This run uses the IHP SG13G2 PDK with a modified .lib file. The gates' delay, capacitance and power values were changed, so the results differ from those of the original IHP SG13G2. The other PDK files (.lef, .gds, wire RC) are unchanged.

## config.mk

```make
export PLATFORM = ihp-sg13g2
export DESIGN_NAME = morse_sequencer
export DESIGN_NICKNAME = d
export VERILOG_FILES = /design/src/rtl/morse_pkg.sv /design/src/rtl/morse_unit_timer.sv /design/src/rtl/morse_sequencer.sv
export SDC_FILE = /design/constraint.sdc
export NUM_CORES = 1
export LEC_CHECK = 0
export BUFFER_PORTS_ARGS = -buffer_cell sg13g2_buf_2
export CAP_MARGIN = 20
export CORE_ASPECT_RATIO = 1.5
export CORE_UTILIZATION = 40
export CTS_CLUSTER_SIZE = 7
export DETAILED_ROUTE_END_ITERATION = 8
export LIB_FILES = /design/modified/sg13g2_stdcell_typ_1p20V_25C.lib
export PLACE_DENSITY = 0.67
export REMOVE_ABC_BUFFERS = 1
export SKIP_LAST_GASP = 1
export SLEW_MARGIN = 5
export SYNTH_ARGS = -nofsm -noshare
export SYNTH_HDL_FRONTEND = slang
export SYNTH_SLANG_ARGS = --single-unit
```

## constraint.sdc

```tcl
create_clock -name clk -period 2.4 [get_ports clk]
set_input_delay 0.48 -clock clk [delete_from_list [all_inputs] [get_ports clk]]
set_output_delay 0.48 -clock clk [all_outputs]
set_load 0.02 [all_outputs]
```

## src/rtl/morse_pkg.sv

```systemverilog
// Shared state encoding and morse timing constants for the morse front-end.
package morse_pkg;

    typedef enum logic [2:0] {
        IDLE,
        MARK,
        GAP,
        LOOKUP,
        EMIT,
        WORD
    } state_t;

    localparam logic [2:0] DASH_UNITS       = 3'd2;
    localparam logic [2:0] LETTER_GAP_UNITS = 3'd3;
    localparam logic [2:0] WORD_GAP_UNITS   = 3'd7;
    localparam logic [2:0] MAX_SYMBOLS      = 3'd5;
    localparam logic [7:0] ASCII_SPACE      = 8'h20;
    localparam logic [7:0] ASCII_NONE       = 8'h00;

endpackage

```

## src/rtl/morse_unit_timer.sv

```systemverilog
// Morse unit timer: counts clock cycles into whole units, saturating at the
// word-gap length; cleared whenever the key line changes.
module morse_unit_timer
    import morse_pkg::*;
#(
    parameter int CLK_PER_UNIT = 1000,
    parameter int CNT_W        = 16
) (
    input  logic       clk,
    input  logic       rst,
    input  logic       clear,
    output logic [2:0] unit_cnt,
    output logic       unit_tick
);

    localparam logic [CNT_W-1:0] CYC_LAST = CNT_W'(CLK_PER_UNIT - 1);

    logic [CNT_W-1:0] cyc_cnt;

    // unit_tick marks the cycle whose clock edge completes a unit
    assign unit_tick = (cyc_cnt == CYC_LAST);

    always_ff @(posedge clk) begin
        if (rst || clear) begin
            cyc_cnt  <= '0;
            unit_cnt <= '0;
        end else if (unit_tick) begin
            cyc_cnt <= '0;
            if (unit_cnt != WORD_GAP_UNITS) begin
                unit_cnt <= unit_cnt + 3'd1;
            end
        end else begin
            cyc_cnt <= cyc_cnt + CNT_W'(1);
        end
    end

endmodule

```

## src/rtl/morse_sequencer.sv

```systemverilog
// Morse front-end sequencer: classifies key marks, builds the code for the
// external decoder and delivers ASCII over valid/ready.
// Optional word-space output is enabled by defining MORSE_SEQ_WORD_SPACE_EN.
module morse_sequencer
    import morse_pkg::*;
#(
    parameter int CLK_PER_UNIT = 1000,
    parameter int CNT_W        = 16
) (
    input  logic       clk,
    input  logic       rst,
    input  logic       key_in,
    output logic [4:0] morse_code,
    output logic [2:0] morse_len,
    input  logic [7:0] ascii_in,
    output logic [7:0] char_data,
    output logic       char_valid,
    input  logic       char_ready,
    output logic       err_pulse
);

    state_t     state;
    logic       key_q;
    logic       overflow;
    logic       rise_pend;
    logic [2:0] unit_cnt;
    logic       unit_tick;

    logic rise;
    logic fall;
    logic letter_done;
    logic word_done;
    logic can_load;

    // Edges are taken on the edge at which key_q itself changes
    assign rise        = key_in & ~key_q;
    assign fall        = ~key_in & key_q;
    assign letter_done = unit_tick && (unit_cnt == LETTER_GAP_UNITS - 3'd1);
    assign word_done   = unit_tick && (unit_cnt == WORD_GAP_UNITS - 3'd1);
    assign can_load    = ~char_valid | char_ready;

    morse_unit_timer #(
        .CLK_PER_UNIT (CLK_PER_UNIT),
        .CNT_W        (CNT_W)
    ) u_timer (
        .clk       (clk),
        .rst       (rst),
        .clear     (rise | fall),
        .unit_cnt  (unit_cnt),
        .unit_tick (unit_tick)
    );

    always_ff @(posedge clk) begin
        if (rst) begin
            state      <= IDLE;
            key_q      <= 1'b0;
            overflow   <= 1'b0;
            rise_pend  <= 1'b0;
            morse_code <= '0;
            morse_len  <= '0;
            char_data  <= '0;
            char_valid <= 1'b0;
            err_pulse  <= 1'b0;
        end else begin
            key_q     <= key_in;
            err_pulse <= 1'b0;
            if (char_valid && char_ready) begin
                char_valid <= 1'b0;
            end

            case (state)
                IDLE: begin
                    if (rise) state <= MARK;
                end
                MARK: begin
                    if (fall) begin
                        if (morse_len == MAX_SYMBOLS) begin
                            overflow <= 1'b1;
                        end else begin
                            morse_code[3'd4 - morse_len] <= (unit_cnt >= DASH_UNITS);
                            morse_len <= morse_len + 3'd1;
                        end
                        state <= GAP;
                    end
                end
                GAP: begin
                    if (rise) state <= MARK;
                    else if (letter_done) state <= LOOKUP;
                end
                LOOKUP: begin
                    if (rise) rise_pend <= 1'b1;
                    state <= EMIT;
                end
                EMIT: begin
                    if (overflow || ascii_in == ASCII_NONE) begin
                        err_pulse <= 1'b1;
                    end else if (!can_load) begin
                        err_pulse <= 1'b1;
                    end else begin
                        char_data  <= ascii_in;
                        char_valid <= 1'b1;
                    end
                    morse_code <= '0;
                    morse_len  <= '0;
                    overflow   <= 1'b0;
                    rise_pend  <= 1'b0;
                    state      <= (rise || rise_pend) ? MARK : WORD;
                end
                WORD: begin
                    if (rise) begin
                        state <= MARK;
                    end else if (word_done) begin
`ifdef MORSE_SEQ_WORD_SPACE_EN
                        if (!can_load) begin
                            err_pulse <= 1'b1;
                        end else begin
                            char_data  <= ASCII_SPACE;
                            char_valid <= 1'b1;
                        end
`endif
                        state <= IDLE;
                    end
                end
                default: state <= IDLE;
            endcase
        end
    end

endmodule

```

## ihp-sg13g2_excerpts/config.mk

```make
# From ihp-sg13g2/config.mk (excerpt)
# The design's config.mk overrides what is set with ?=.
export DONT_USE_CELLS += \
sg13g2_lgcp_1 \
sg13g2_sighold \
sg13g2_slgcp_1 \
sg13g2_dfrbp_2
export IO_PLACER_V ?= Metal2
export IO_PLACER_H ?= Metal3
export CORE_MARGIN ?= 17.5
export PLACE_DENSITY ?= 0.65
export MIN_ROUTING_LAYER    ?= Metal2
export MAX_ROUTING_LAYER    ?= Metal5
```

## ihp-sg13g2_excerpts/tech.lef

```lef
# From ihp-sg13g2/lef/sg13g2_tech.lef (excerpt)
LAYER Metal1
  TYPE ROUTING ;
  DIRECTION HORIZONTAL ;
  PITCH 0.42 ;
  WIDTH 0.16 ;
END Metal1
LAYER Metal2
  TYPE ROUTING ;
  DIRECTION VERTICAL ;
  PITCH 0.48 ;
  WIDTH 0.20 ;
END Metal2
LAYER Metal3
  TYPE ROUTING ;
  DIRECTION HORIZONTAL ;
  PITCH 0.42 ;
  WIDTH 0.20 ;
END Metal3
LAYER Metal4
  TYPE ROUTING ;
  DIRECTION VERTICAL ;
  PITCH 0.48 ;
  WIDTH 0.20 ;
END Metal4
LAYER Metal5
  TYPE ROUTING ;
  DIRECTION HORIZONTAL ;
  PITCH 0.42 ;
  WIDTH 0.20 ;
END Metal5
# From ihp-sg13g2/lef/sg13g2_stdcell.lef (excerpt)
SITE CoreSite
  CLASS CORE ;
  SIZE 0.48 BY 3.78 ;
END CoreSite
```

## ihp-sg13g2_excerpts/setRC.tcl

```tcl
# From ihp-sg13g2/setRC.tcl (excerpt)
# Resistance in kohm and capacitance in pF, per um of wire. Final timing uses extracted values instead.
set_layer_rc -layer Metal2 -resistance 2.53519E-03 -capacitance 1.69121E-04
set_layer_rc -layer Metal3 -resistance 1.54329E-03 -capacitance 1.82832E-04
set_layer_rc -layer Metal4 -resistance 6.31424E-04 -capacitance 1.66454E-04
set_layer_rc -layer Metal5 -resistance 6.84051E-04 -capacitance 8.57431E-05
set_wire_rc -signal -resistance 2.07259E-03 -capacitance 1.73072E-04
set_wire_rc -clock -resistance 2.48603E-03 -capacitance 1.44812E-04
```

## ihp-sg13g2_excerpts/modified/cells.lib

```liberty
/* modified .lib (not the original values) */
/* Excerpt of the modified library that the flow read. Cells: for some kinds of gate, the type with
   the most instances after synthesis. Some cells of the worst setup path after layout are included.
   Some of that path's arcs have their delay table, with only the index points near the path's slews
   and loads. The other tables are samples, cut to their first index points. Other cells, attributes
   and tables are omitted. */
/* /design/modified/sg13g2_stdcell_typ_1p20V_25C.lib (modified) */
library (sg13g2_stdcell_typ_1p20V_25C) {
  delay_model : table_lookup;
  capacitive_load_unit (1,pf);
  leakage_power_unit : "1pW";
  time_unit : "1ns";
  voltage_unit : "1V";
  input_threshold_pct_fall : 50;
  input_threshold_pct_rise : 50;
  nom_voltage : 1.2;
  output_threshold_pct_fall : 50;
  output_threshold_pct_rise : 50;
  slew_lower_threshold_pct_fall : 20;
  slew_lower_threshold_pct_rise : 20;
  slew_upper_threshold_pct_fall : 80;
  slew_upper_threshold_pct_rise : 80;
  power_lut_template (POWER_7x7ds1) {
    variable_1 : input_transition_time;
    variable_2 : total_output_net_capacitance;
  }
  lu_table_template (TIMING_DELAY_7x7ds1) {
    variable_1 : input_net_transition;
    variable_2 : total_output_net_capacitance;
  }
  power_lut_template (passive_POWER_7x1ds1) {
    variable_1 : input_transition_time;
  }
  cell (sg13g2_a21oi_1) {
    area : 9.072;
    cell_leakage_power : 122.49;
    pin (Y) {
      direction : "output";
      function : "!((A1*A2)+B1)";
      timing () {
        related_pin : "A1";
        timing_sense : negative_unate;
        timing_type : combinational;
        cell_rise (TIMING_DELAY_7x7ds1) {
          index_1 ("0.0186, 0.0966");
          index_2 ("0.001, 0.0234");
          values ( \
            "0.0628597, 0.239462", \
            "0.0973481, 0.282957" \
          );
        }
      }
    }
    pin (A1) {
      direction : "input";
      capacitance : 0.00346601;
      rise_capacitance : 0.00343381;
      fall_capacitance : 0.00349821;
    }
    pin (A2) {
      direction : "input";
      capacitance : 0.00350691;
      rise_capacitance : 0.00356019;
      fall_capacitance : 0.00345363;
    }
    pin (B1) {
      direction : "input";
      capacitance : 0.00331003;
      rise_capacitance : 0.00339112;
      fall_capacitance : 0.00322896;
    }
  }
  cell (sg13g2_and2_1) {
    area : 9.072;
    cell_leakage_power : 72.9333;
    pin (X) {
      direction : "output";
      function : "(A*B)";
      timing () {
        related_pin : "A";
        timing_sense : positive_unate;
        timing_type : combinational;
        cell_rise (TIMING_DELAY_7x7ds1) {
          index_1 ("0.0186, 0.0966");
          index_2 ("0.001, 0.0234, 0.039");
          values ( \
            "0.0914905, 0.186413, 0.246723", \
            "0.135912, 0.232178, 0.292383" \
          );
        }
      }
    }
    pin (A) {
      direction : "input";
      capacitance : 0.0021866;
      rise_capacitance : 0.00218816;
      fall_capacitance : 0.00218504;
    }
    pin (B) {
      direction : "input";
      capacitance : 0.00218106;
      rise_capacitance : 0.00222697;
      fall_capacitance : 0.00213516;
    }
  }
  cell (sg13g2_buf_1) {
    area : 7.2576;
    pin (X) {
      direction : "output";
      function : "A";
      timing () {
        related_pin : "A";
        timing_sense : positive_unate;
        timing_type : combinational;
        cell_rise (TIMING_DELAY_7x7ds1) {
          index_1 ("0.0186, 0.0966, 0.174");
          index_2 ("0.001, 0.0234, 0.039, 0.0648");
          values ( \
            "0.0765394, 0.177585, 0.244692, 0.355461", \
            "0.12778, 0.229811, 0.297027, 0.407623", \
            "0.159834, 0.263, 0.330088, 0.44087" \
          );
        }
      }
    }
    pin (A) {
      direction : "input";
      capacitance : 0.00244446;
      rise_capacitance : 0.00247615;
      fall_capacitance : 0.00241277;
    }
  }
  cell (sg13g2_buf_2) {
    area : 9.072;
    cell_leakage_power : 150.682;
    pin (X) {
      direction : "output";
      function : "A";
    }
    pin (A) {
      direction : "input";
      capacitance : 0.0028288;
      rise_capacitance : 0.00287604;
      fall_capacitance : 0.00278156;
    }
  }
  cell (sg13g2_dfrbpq_1) {
    area : 48.9888;
    cell_leakage_power : 393.097;
    pin (Q) {
      direction : "output";
      function : "IQ";
      timing () {
        related_pin : "CLK";
        timing_sense : non_unate;
        timing_type : rising_edge;
        cell_fall (TIMING_DELAY_7x7ds1) {
          index_1 ("0.0186, 0.0966, 0.174");
          index_2 ("0.0234, 0.039");
          values ( \
            "0.221665, 0.258355", \
            "0.261664, 0.298499", \
            "0.288433, 0.325228" \
          );
        }
      }
    }
    pin (CLK) {
      direction : "input";
      capacitance : 0.0026035;
      rise_capacitance : 0.00279119;
      fall_capacitance : 0.00238453;
      internal_power () {
        rise_power (passive_POWER_7x1ds1) {
          index_1 ("0.0186, 0.0966, 0.174");
          values ( \
            "0.0125934, 0.012153, 0.0121831" \
          );
        }
      }
    }
    pin (D) {
      direction : "input";
      capacitance : 0.00133444;
      rise_capacitance : 0.00132496;
      fall_capacitance : 0.00134394;
    }
    pin (RESET_B) {
      direction : "input";
      capacitance : 0.00478146;
      rise_capacitance : 0.00479079;
      fall_capacitance : 0.00477368;
    }
    ff (IQ,IQN) {
      clear : "RESET_B'";
      clocked_on : "CLK";
      next_state : "D";
    }
  }
  cell (sg13g2_inv_1) {
    area : 5.4432;
    cell_leakage_power : 41.5821;
    pin (Y) {
      direction : "output";
      function : "!(A)";
      timing () {
        related_pin : "A";
        timing_sense : negative_unate;
        timing_type : combinational;
        cell_rise (TIMING_DELAY_7x7ds1) {
          index_1 ("0.0186, 0.0966, 0.174");
          index_2 ("0.001, 0.0234, 0.039");
          values ( \
            "0.0250889, 0.103574, 0.156327", \
            "0.0485967, 0.155402, 0.210257", \
            "0.0603403, 0.196457, 0.257709" \
          );
        }
      }
    }
    pin (A) {
      direction : "input";
      capacitance : 0.0030395;
      rise_capacitance : 0.00309435;
      fall_capacitance : 0.00298465;
    }
  }
  cell (sg13g2_mux2_1) {
    area : 18.144;
    cell_leakage_power : 187.218;
    pin (X) {
      direction : "output";
      function : "(!S*A0)+(S*A1)";
      timing () {
        related_pin : "A0";
        timing_sense : positive_unate;
        timing_type : combinational;
        cell_rise (TIMING_DELAY_7x7ds1) {
          index_1 ("0.0186, 0.0966, 0.174");
          index_2 ("0.001, 0.0234, 0.039");
          values ( \
            "0.129086, 0.244473, 0.317002", \
            "0.187112, 0.303043, 0.375729", \
            "0.226598, 0.343989, 0.416909" \
          );
        }
      }
      internal_power () {
        related_pin : "S";
        rise_power (POWER_7x7ds1) {
          index_1 ("0.0186, 0.0966");
          index_2 ("0.001, 0.0234, 0.039");
          values ( \
            "0.011346, 0.0118217, 0.0118561", \
            "0.0112318, 0.0116834, 0.0117564" \
          );
        }
      }
    }
    pin (A0) {
      direction : "input";
      capacitance : 0.00241908;
      rise_capacitance : 0.00245602;
      fall_capacitance : 0.00238213;
    }
    pin (A1) {
      direction : "input";
      capacitance : 0.00250961;
      rise_capacitance : 0.0025464;
      fall_capacitance : 0.00247282;
    }
    pin (S) {
      direction : "input";
      capacitance : 0.00439377;
      rise_capacitance : 0.00443403;
      fall_capacitance : 0.00435351;
    }
  }
  cell (sg13g2_nand3_1) {
    area : 9.072;
    cell_leakage_power : 79.3382;
    pin (Y) {
      direction : "output";
      function : "!(A*B*C)";
      timing () {
        related_pin : "A";
        timing_sense : negative_unate;
        timing_type : combinational;
        cell_rise (TIMING_DELAY_7x7ds1) {
          index_1 ("0.0186, 0.0966");
          index_2 ("0.001, 0.0234, 0.039");
          values ( \
            "0.0322794, 0.112628, 0.167109", \
            "0.0621107, 0.166784, 0.223016" \
          );
        }
      }
    }
    pin (A) {
      direction : "input";
      capacitance : 0.00285097;
      rise_capacitance : 0.00288658;
      fall_capacitance : 0.00281536;
    }
    pin (B) {
      direction : "input";
      capacitance : 0.0029794;
      rise_capacitance : 0.00308376;
      fall_capacitance : 0.00287503;
    }
    pin (C) {
      direction : "input";
      capacitance : 0.00294938;
      rise_capacitance : 0.00306925;
      fall_capacitance : 0.00282951;
    }
  }
  cell (sg13g2_nor2_1) {
    area : 7.2576;
    cell_leakage_power : 77.1189;
    pin (Y) {
      direction : "output";
      function : "!(A+B)";
      timing () {
        related_pin : "A";
        timing_sense : negative_unate;
        timing_type : combinational;
        cell_fall (TIMING_DELAY_7x7ds1) {
          index_1 ("0.0966, 0.174, 0.3294, 0.6408");
          index_2 ("0.001, 0.0234");
          values ( \
            "0.0889855, 0.213217", \
            "0.115067, 0.274456", \
            "0.149975, 0.366846", \
            "0.197092, 0.502709" \
          );
        }
      }
      internal_power () {
        related_pin : "B";
        rise_power (POWER_7x7ds1) {
          index_1 ("0.0186, 0.0966");
          index_2 ("0.001, 0.0234");
          values ( \
            "0.00289849, 0.00344062", \
            "0.00279025, 0.00311195" \
          );
        }
      }
    }
    pin (A) {
      direction : "input";
      capacitance : 0.00255417;
      rise_capacitance : 0.00253023;
      fall_capacitance : 0.00257811;
    }
    pin (B) {
      direction : "input";
      capacitance : 0.00245201;
      rise_capacitance : 0.00251393;
      fall_capacitance : 0.00239009;
    }
  }
  cell (sg13g2_nor4_2) {
    area : 21.7728;
    pin (Y) {
      direction : "output";
      function : "!(A+B+C+D)";
      timing () {
        related_pin : "C";
        timing_sense : negative_unate;
        timing_type : combinational;
        cell_rise (TIMING_DELAY_7x7ds1) {
          index_1 ("0.0186, 0.0966, 0.174");
          index_2 ("0.001, 0.0468");
          values ( \
            "0.158277, 0.634055", \
            "0.199235, 0.679248", \
            "0.226768, 0.721266" \
          );
        }
      }
    }
    pin (A) {
      direction : "input";
      capacitance : 0.00483746;
      rise_capacitance : 0.00478157;
      fall_capacitance : 0.00489334;
    }
    pin (B) {
      direction : "input";
      capacitance : 0.00480241;
      rise_capacitance : 0.00478784;
      fall_capacitance : 0.00481698;
    }
    pin (C) {
      direction : "input";
      capacitance : 0.00476453;
      rise_capacitance : 0.00478813;
      fall_capacitance : 0.00474093;
    }
    pin (D) {
      direction : "input";
      capacitance : 0.00464853;
      rise_capacitance : 0.00480369;
      fall_capacitance : 0.00449338;
    }
  }
  cell (sg13g2_o21ai_1) {
    area : 9.072;
    cell_leakage_power : 130.439;
    pin (Y) {
      direction : "output";
      function : "!((A1+A2)*B1)";
      timing () {
        related_pin : "A1";
        timing_sense : negative_unate;
        timing_type : combinational;
        cell_rise (TIMING_DELAY_7x7ds1) {
          index_1 ("0.0186, 0.0966");
          index_2 ("0.001, 0.0234, 0.039");
          values ( \
            "0.125662, 0.420419, 0.62225", \
            "0.179255, 0.48134, 0.683703" \
          );
        }
      }
    }
    pin (A1) {
      direction : "input";
      capacitance : 0.00330412;
      rise_capacitance : 0.0033949;
      fall_capacitance : 0.00321334;
    }
    pin (A2) {
      direction : "input";
      capacitance : 0.00327379;
      rise_capacitance : 0.00345699;
      fall_capacitance : 0.00309059;
    }
    pin (B1) {
      direction : "input";
      capacitance : 0.00314544;
      rise_capacitance : 0.00323363;
      fall_capacitance : 0.00305725;
    }
  }
  cell (sg13g2_or2_2) {
    area : 10.8864;
    pin (X) {
      direction : "output";
      function : "(A+B)";
      timing () {
        related_pin : "B";
        timing_sense : positive_unate;
        timing_type : combinational;
        cell_rise (TIMING_DELAY_7x7ds1) {
          index_1 ("0.174, 0.3294, 0.6408");
          index_2 ("0.001, 0.0468, 0.078");
          values ( \
            "0.217113, 0.342583, 0.416164", \
            "0.28079, 0.413839, 0.486995", \
            "0.371496, 0.520902, 0.593334" \
          );
        }
      }
    }
    pin (A) {
      direction : "input";
      capacitance : 0.00230872;
      rise_capacitance : 0.00229771;
      fall_capacitance : 0.00231975;
    }
    pin (B) {
      direction : "input";
      capacitance : 0.00214661;
      rise_capacitance : 0.00219587;
      fall_capacitance : 0.00209735;
    }
  }
  cell (sg13g2_or4_1) {
    area : 14.5152;
    cell_leakage_power : 129.073;
    pin (X) {
      direction : "output";
      function : "(A+B+C+D)";
      timing () {
        related_pin : "A";
        timing_sense : positive_unate;
        timing_type : combinational;
        cell_fall (TIMING_DELAY_7x7ds1) {
          index_1 ("0.0186, 0.0966");
          index_2 ("0.001, 0.0234");
          values ( \
            "0.314889, 0.461863", \
            "0.359142, 0.506081" \
          );
        }
      }
    }
    pin (A) {
      direction : "input";
      capacitance : 0.00243258;
      rise_capacitance : 0.00244496;
      fall_capacitance : 0.0024202;
    }
    pin (B) {
      direction : "input";
      capacitance : 0.00234732;
      rise_capacitance : 0.00238032;
      fall_capacitance : 0.00231434;
    }
    pin (C) {
      direction : "input";
      capacitance : 0.00231653;
      rise_capacitance : 0.00236445;
      fall_capacitance : 0.00226861;
    }
    pin (D) {
      direction : "input";
      capacitance : 0.00223935;
      rise_capacitance : 0.00233738;
      fall_capacitance : 0.00214133;
    }
  }
  cell (sg13g2_tiehi) {
    area : 7.2576;
    cell_leakage_power : 31.9364;
    pin (L_HI) {
      direction : "output";
      function : "1";
    }
  }
  cell (sg13g2_xor2_1) {
    area : 14.5152;
    cell_leakage_power : 109.042;
    pin (X) {
      direction : "output";
      function : "(A^B)";
      timing () {
        related_pin : "A";
        timing_sense : non_unate;
        timing_type : combinational;
        cell_rise (TIMING_DELAY_7x7ds1) {
          index_1 ("0.0186, 0.0966, 0.174");
          index_2 ("0.001, 0.0234");
          values ( \
            "0.0616625, 0.2002", \
            "0.0917066, 0.234955", \
            "0.110093, 0.264212" \
          );
        }
      }
    }
    pin (A) {
      direction : "input";
      capacitance : 0.00626234;
      rise_capacitance : 0.00633688;
      fall_capacitance : 0.0061878;
    }
    pin (B) {
      direction : "input";
      capacitance : 0.00559781;
      rise_capacitance : 0.00568628;
      fall_capacitance : 0.00550935;
    }
  }
}
```

# results with the modified .lib
Cells and area after synthesis, for the excerpt's cell types --
Cells by type:
- dfrbpq_1 | number 43, area of all instances 2106.5 um^2
- nor2_1 | number 28, area of all instances 203.2 um^2
- and2_1 | number 17, area of all instances 154.2 um^2
- mux2_1 | number 14, area of all instances 254.0 um^2
- a21oi_1 | number 13, area of all instances 117.9 um^2
- nand3_1 | number 13, area of all instances 117.9 um^2
- xor2_1 | number 9, area of all instances 130.6 um^2
- o21ai_1 | number 7, area of all instances 63.5 um^2
- inv_1 | number 6, area of all instances 32.7 um^2
- buf_2 | number 3, area of all instances 27.2 um^2
- buf_1 | number 3, area of all instances 21.8 um^2
- or4_1 | number 2, area of all instances 29.0 um^2
- nor4_2 | number 1, area of all instances 21.8 um^2
- or2_2 | number 1, area of all instances 10.9 um^2
- tiehi | number 1, area of all instances 7.3 um^2
- other types (16) | number 63, area of all instances 658.5 um^2
- total | number 224, area of all instances 3957.1 um^2

Worst setup path after layout, arc by arc --
Loads are pin plus wire capacitance. Wire resistance can move a delay away from a plain table lookup.
Start of the path: kind register to register, clock arrival at the launching flip-flop 0.3686 ns
Arcs:
- dfrbpq_1 | arc CLK to Q, edges rise to fall, wire delay to the input 0.0000 ns, input transition 0.0668 ns, output load 0.0240 pF, cell delay 0.2477 ns, arrival at the output 0.6162 ns
- or4_1 | arc A to X, edges fall to fall, wire delay to the input 0.0004 ns, input transition 0.0844 ns, output load 0.0079 pF, cell delay 0.3977 ns, arrival at the output 1.0143 ns
- nor4_2 | arc C to Y, edges fall to rise, wire delay to the input 0.0001 ns, input transition 0.0944 ns, output load 0.0220 pF, cell delay 0.4182 ns, arrival at the output 1.4326 ns
- or2_2 | arc B to X, edges rise to rise, wire delay to the input 0.0002 ns, input transition 0.4193 ns, output load 0.0247 pF, cell delay 0.3781 ns, arrival at the output 1.8109 ns
- buf_1 | arc A to X, edges rise to rise, wire delay to the input 0.0004 ns, input transition 0.1224 ns, output load 0.0312 pF, cell delay 0.2741 ns, arrival at the output 2.0854 ns
- nor2_1 | arc A to Y, edges rise to fall, wire delay to the input 0.0004 ns, input transition 0.2049 ns, output load 0.0030 pF, cell delay 0.1376 ns, arrival at the output 2.2234 ns
At the end point: arrival 2.2234 ns, required time 2.6348 ns, setup slack 0.4114 ns

# results with the modified .lib
==> impl_results.md <==
* Avg Inst Size Synth at 17.7 um2
* Setup Buffers After CTS at 0
* Hold path depth at 2
* Status: finished, final reports clean
* Warnings, synthesis at 1
* Skew-Pair Late Insertion Delay at 0.37 ns
* Post-route cell area at 4710 um2
* Routed len/inst at about 19 um
* Starting Density at 0.419
* Seq cells post-synth at 43
* Max-slew headroom at 0.785
* Top_reg_cell synth: dfrbpq_1
* Hold_sp: rst
* Pin count of the biggest net entering global routing at 9
* Critical Path End Type: register
* First-pass GRT wire length at 9760 um
* Clock skew at approximately 0.0056 ns
* Largest family of logic cells by synthesized area: simple AND/OR/NAND/NOR gates
* WL final at ~5900 um
* Critical R2R Launch: u_timer.cyc_cnt[10]
* Hpwl dp at 4640 um
* Clk pin slew, worst setup/hold paths at 0.07 ns
* Clock buffer depth at 2
* # DRC at 0
* Clock buffer count from CTS at 9
* Max cap viols at 0
* Share of cells above drive strength 1 at 0.151
* Worst R2R End: u_timer.cyc_cnt[8]
* Final Hold Fails at 0
* Post-route antenna net violation count at 0
* Setup crit start kind: register
* Post-route minimum period at 1.99 ns
* Max-fanout violation count at 0
* Gr usage total at 0.0484
* Starting DRT DRC Count at 90
* FP Rows at 31
* Die height at 157 um
* Hold_buf cts at 0
* HP Class: in2reg
* Commonest cells after routing, fill and taps aside: dfrbpq_1 (43), tiehi (43), buf_2 (34), nor2_1 (28), and2_1 (17)
* Num tapcells at 0
* Worst reg2reg setup slack at 0.41 ns
* VDD IR max at 2.62 mV
* Antenna violations before repair at 0
* Die ar. at approximately 18000 um2
* Die width at 116 um
* CP Class: reg2reg
* Max H-tree Level at 3
* Worst hold endpoint: morse_code[0]
* TritonCTS clock tree: built
* Crit. Startpoint: u_timer.cyc_cnt[10]
* Core area at 9450 um2
* Worst reg2reg path depth at 5
* LEAKAGE at 0.186 uW
* Post-CTS sizing at 0
* Final setup fails at 0
* Final Slew Violations at 0
* XOR/XNOR Fraction of Synth Area at 0.0587
* Complex-gate fraction of the synthesized area at 0.0678
* Setup ws final at 0.411 ns
* Pwr/cell area at 322 nW/um2
* Drt first pass iters at 4
* Vias in the first global route at about 1.7k
* Simple-gate share of the synthesized area at 0.251
* CP max FO at 8
* Post-synthesis mux area share at 0.0642
* Post-Syn Area at 3960 um2
* Synth cell types at 31
* Final #Nets at 321
* Sequential share of the synthesized area at 0.532
* GR Overflow Total at 0
* Syn-to-layout area delta at 19.0%
* Tightest Pin Transition at 0.539 ns
* Fin crit share at 0.829
* GP Congestion at 0.497
* PortBufs at 29
* Routed vias at 1647
* Crit path required time at 2.63 ns
* Peak Freq at 503 MHz
* Post-synthesis instance total at 224
* Ant diodes at 0
* Clk sink count at 43
* I/O Pins at 30
* DP Worst Slack at 0.304 ns
* CTS root buf: buf_4
* Vias per cell at around 5.3
* Worst Path Arrival at between 2 and 2.5 ns
* RSZ-0062 raised after global routing: false
* Setup TNS at 0 ns
* Placement Cell Area at ~4500 um2
[Yosys cell counts, drive strengths merged, types with 3 or more instances]
library cell,count,share of area
a21oi,13,0.030
a22oi,3,0.0082
and2,17,0.039
buf,7,0.016
dfrbpq,43,0.53
inv,6,0.0083
mux2,14,0.064
nand2,12,0.022
nand2b,6,0.014
nand3,13,0.030
nand3b,3,0.0096
nand4,6,0.017
nor2,29,0.054
nor2b,10,0.023
nor3,4,0.011
nor4,5,0.017
o21ai,7,0.016
xnor2,7,0.026
xor2,9,0.033
[through the flow]
stage	hold slack (ns)	utilization	cells	power, uW
2_1_floorplan	0.317	-	259	1150
3_3_place_gp	0.348	0.480	298	1170
3_5_place_dp	0.359	0.480	298	1170
4_1_cts	0.278	0.498	312	1530
5_1_grt	0.271	0.498	312	1560
6_report	0.304	0.498	312	1520
[registers in the layout, summed over array words and instances (netlist names)]
name / cells
rise_pend: 1
u_timer.unit_cnt: 3
u_timer.cyc_cnt: 16
char_data: 8
char_valid: 1
morse_code: 5
morse_len: 3
key_q: 1
err_pulse: 1
overflow: 1
state: 3
[how the worst max path moves through the flow]
stage,end,slack (ns),depth (start not counted)
after floorplan,morse_code[2],0.57,5
after global placement,char_data[7],0.30,6
after detailed placement,char_data[2],0.30,6
after CTS,u_timer.cyc_cnt[8],0.34,5
after global routing,u_timer.cyc_cnt[15],0.13,5
final,u_timer.cyc_cnt[8],0.41,5
[power by group]
part / switching, uW / internal [uW] / total (uW)
Clock: 150 / 218 / 368
Sequential: 3.83 / 1100 / 1100
Combinational: 25.2 / 19.0 / 44.2
Total: 179 / 1340 / 1520
[per-layer routing]
layer / vias up / GRT usage / routed length [um]
Metal1: 935 / - / -
Metal2: 687 / 0.137 / 3500
Metal3: 25 / 0.0667 / 2290
Metal4: 0 / 0 / 153
Metal5: - / 0 / 0
[final cells by class]
class | count | area, um2
tie | 43 | 312
multi-input combinational | 167 | 1750
timing repair buffer | 39 | 336
fill | 552 | 4740
sequential | 43 | 2110
clock buffer | 14 | 176
inverter | 6 | 32.7
[cell families after synthesis]
kind of cell	count (synthesis)
compound gates	27
xor+xnor	16
buf+inv	13
flops	43
mux	14
other cells	1
simple gates	110
[critical path, cell delays in order, from the launching register on]
cell,delay [ns]
dfrbpq_1,0.25
or4_1,0.40
nor4_2,0.42
or2_2,0.38
buf_1,0.27
nor2_1,0.14
(Power assumes the default switching activity.)
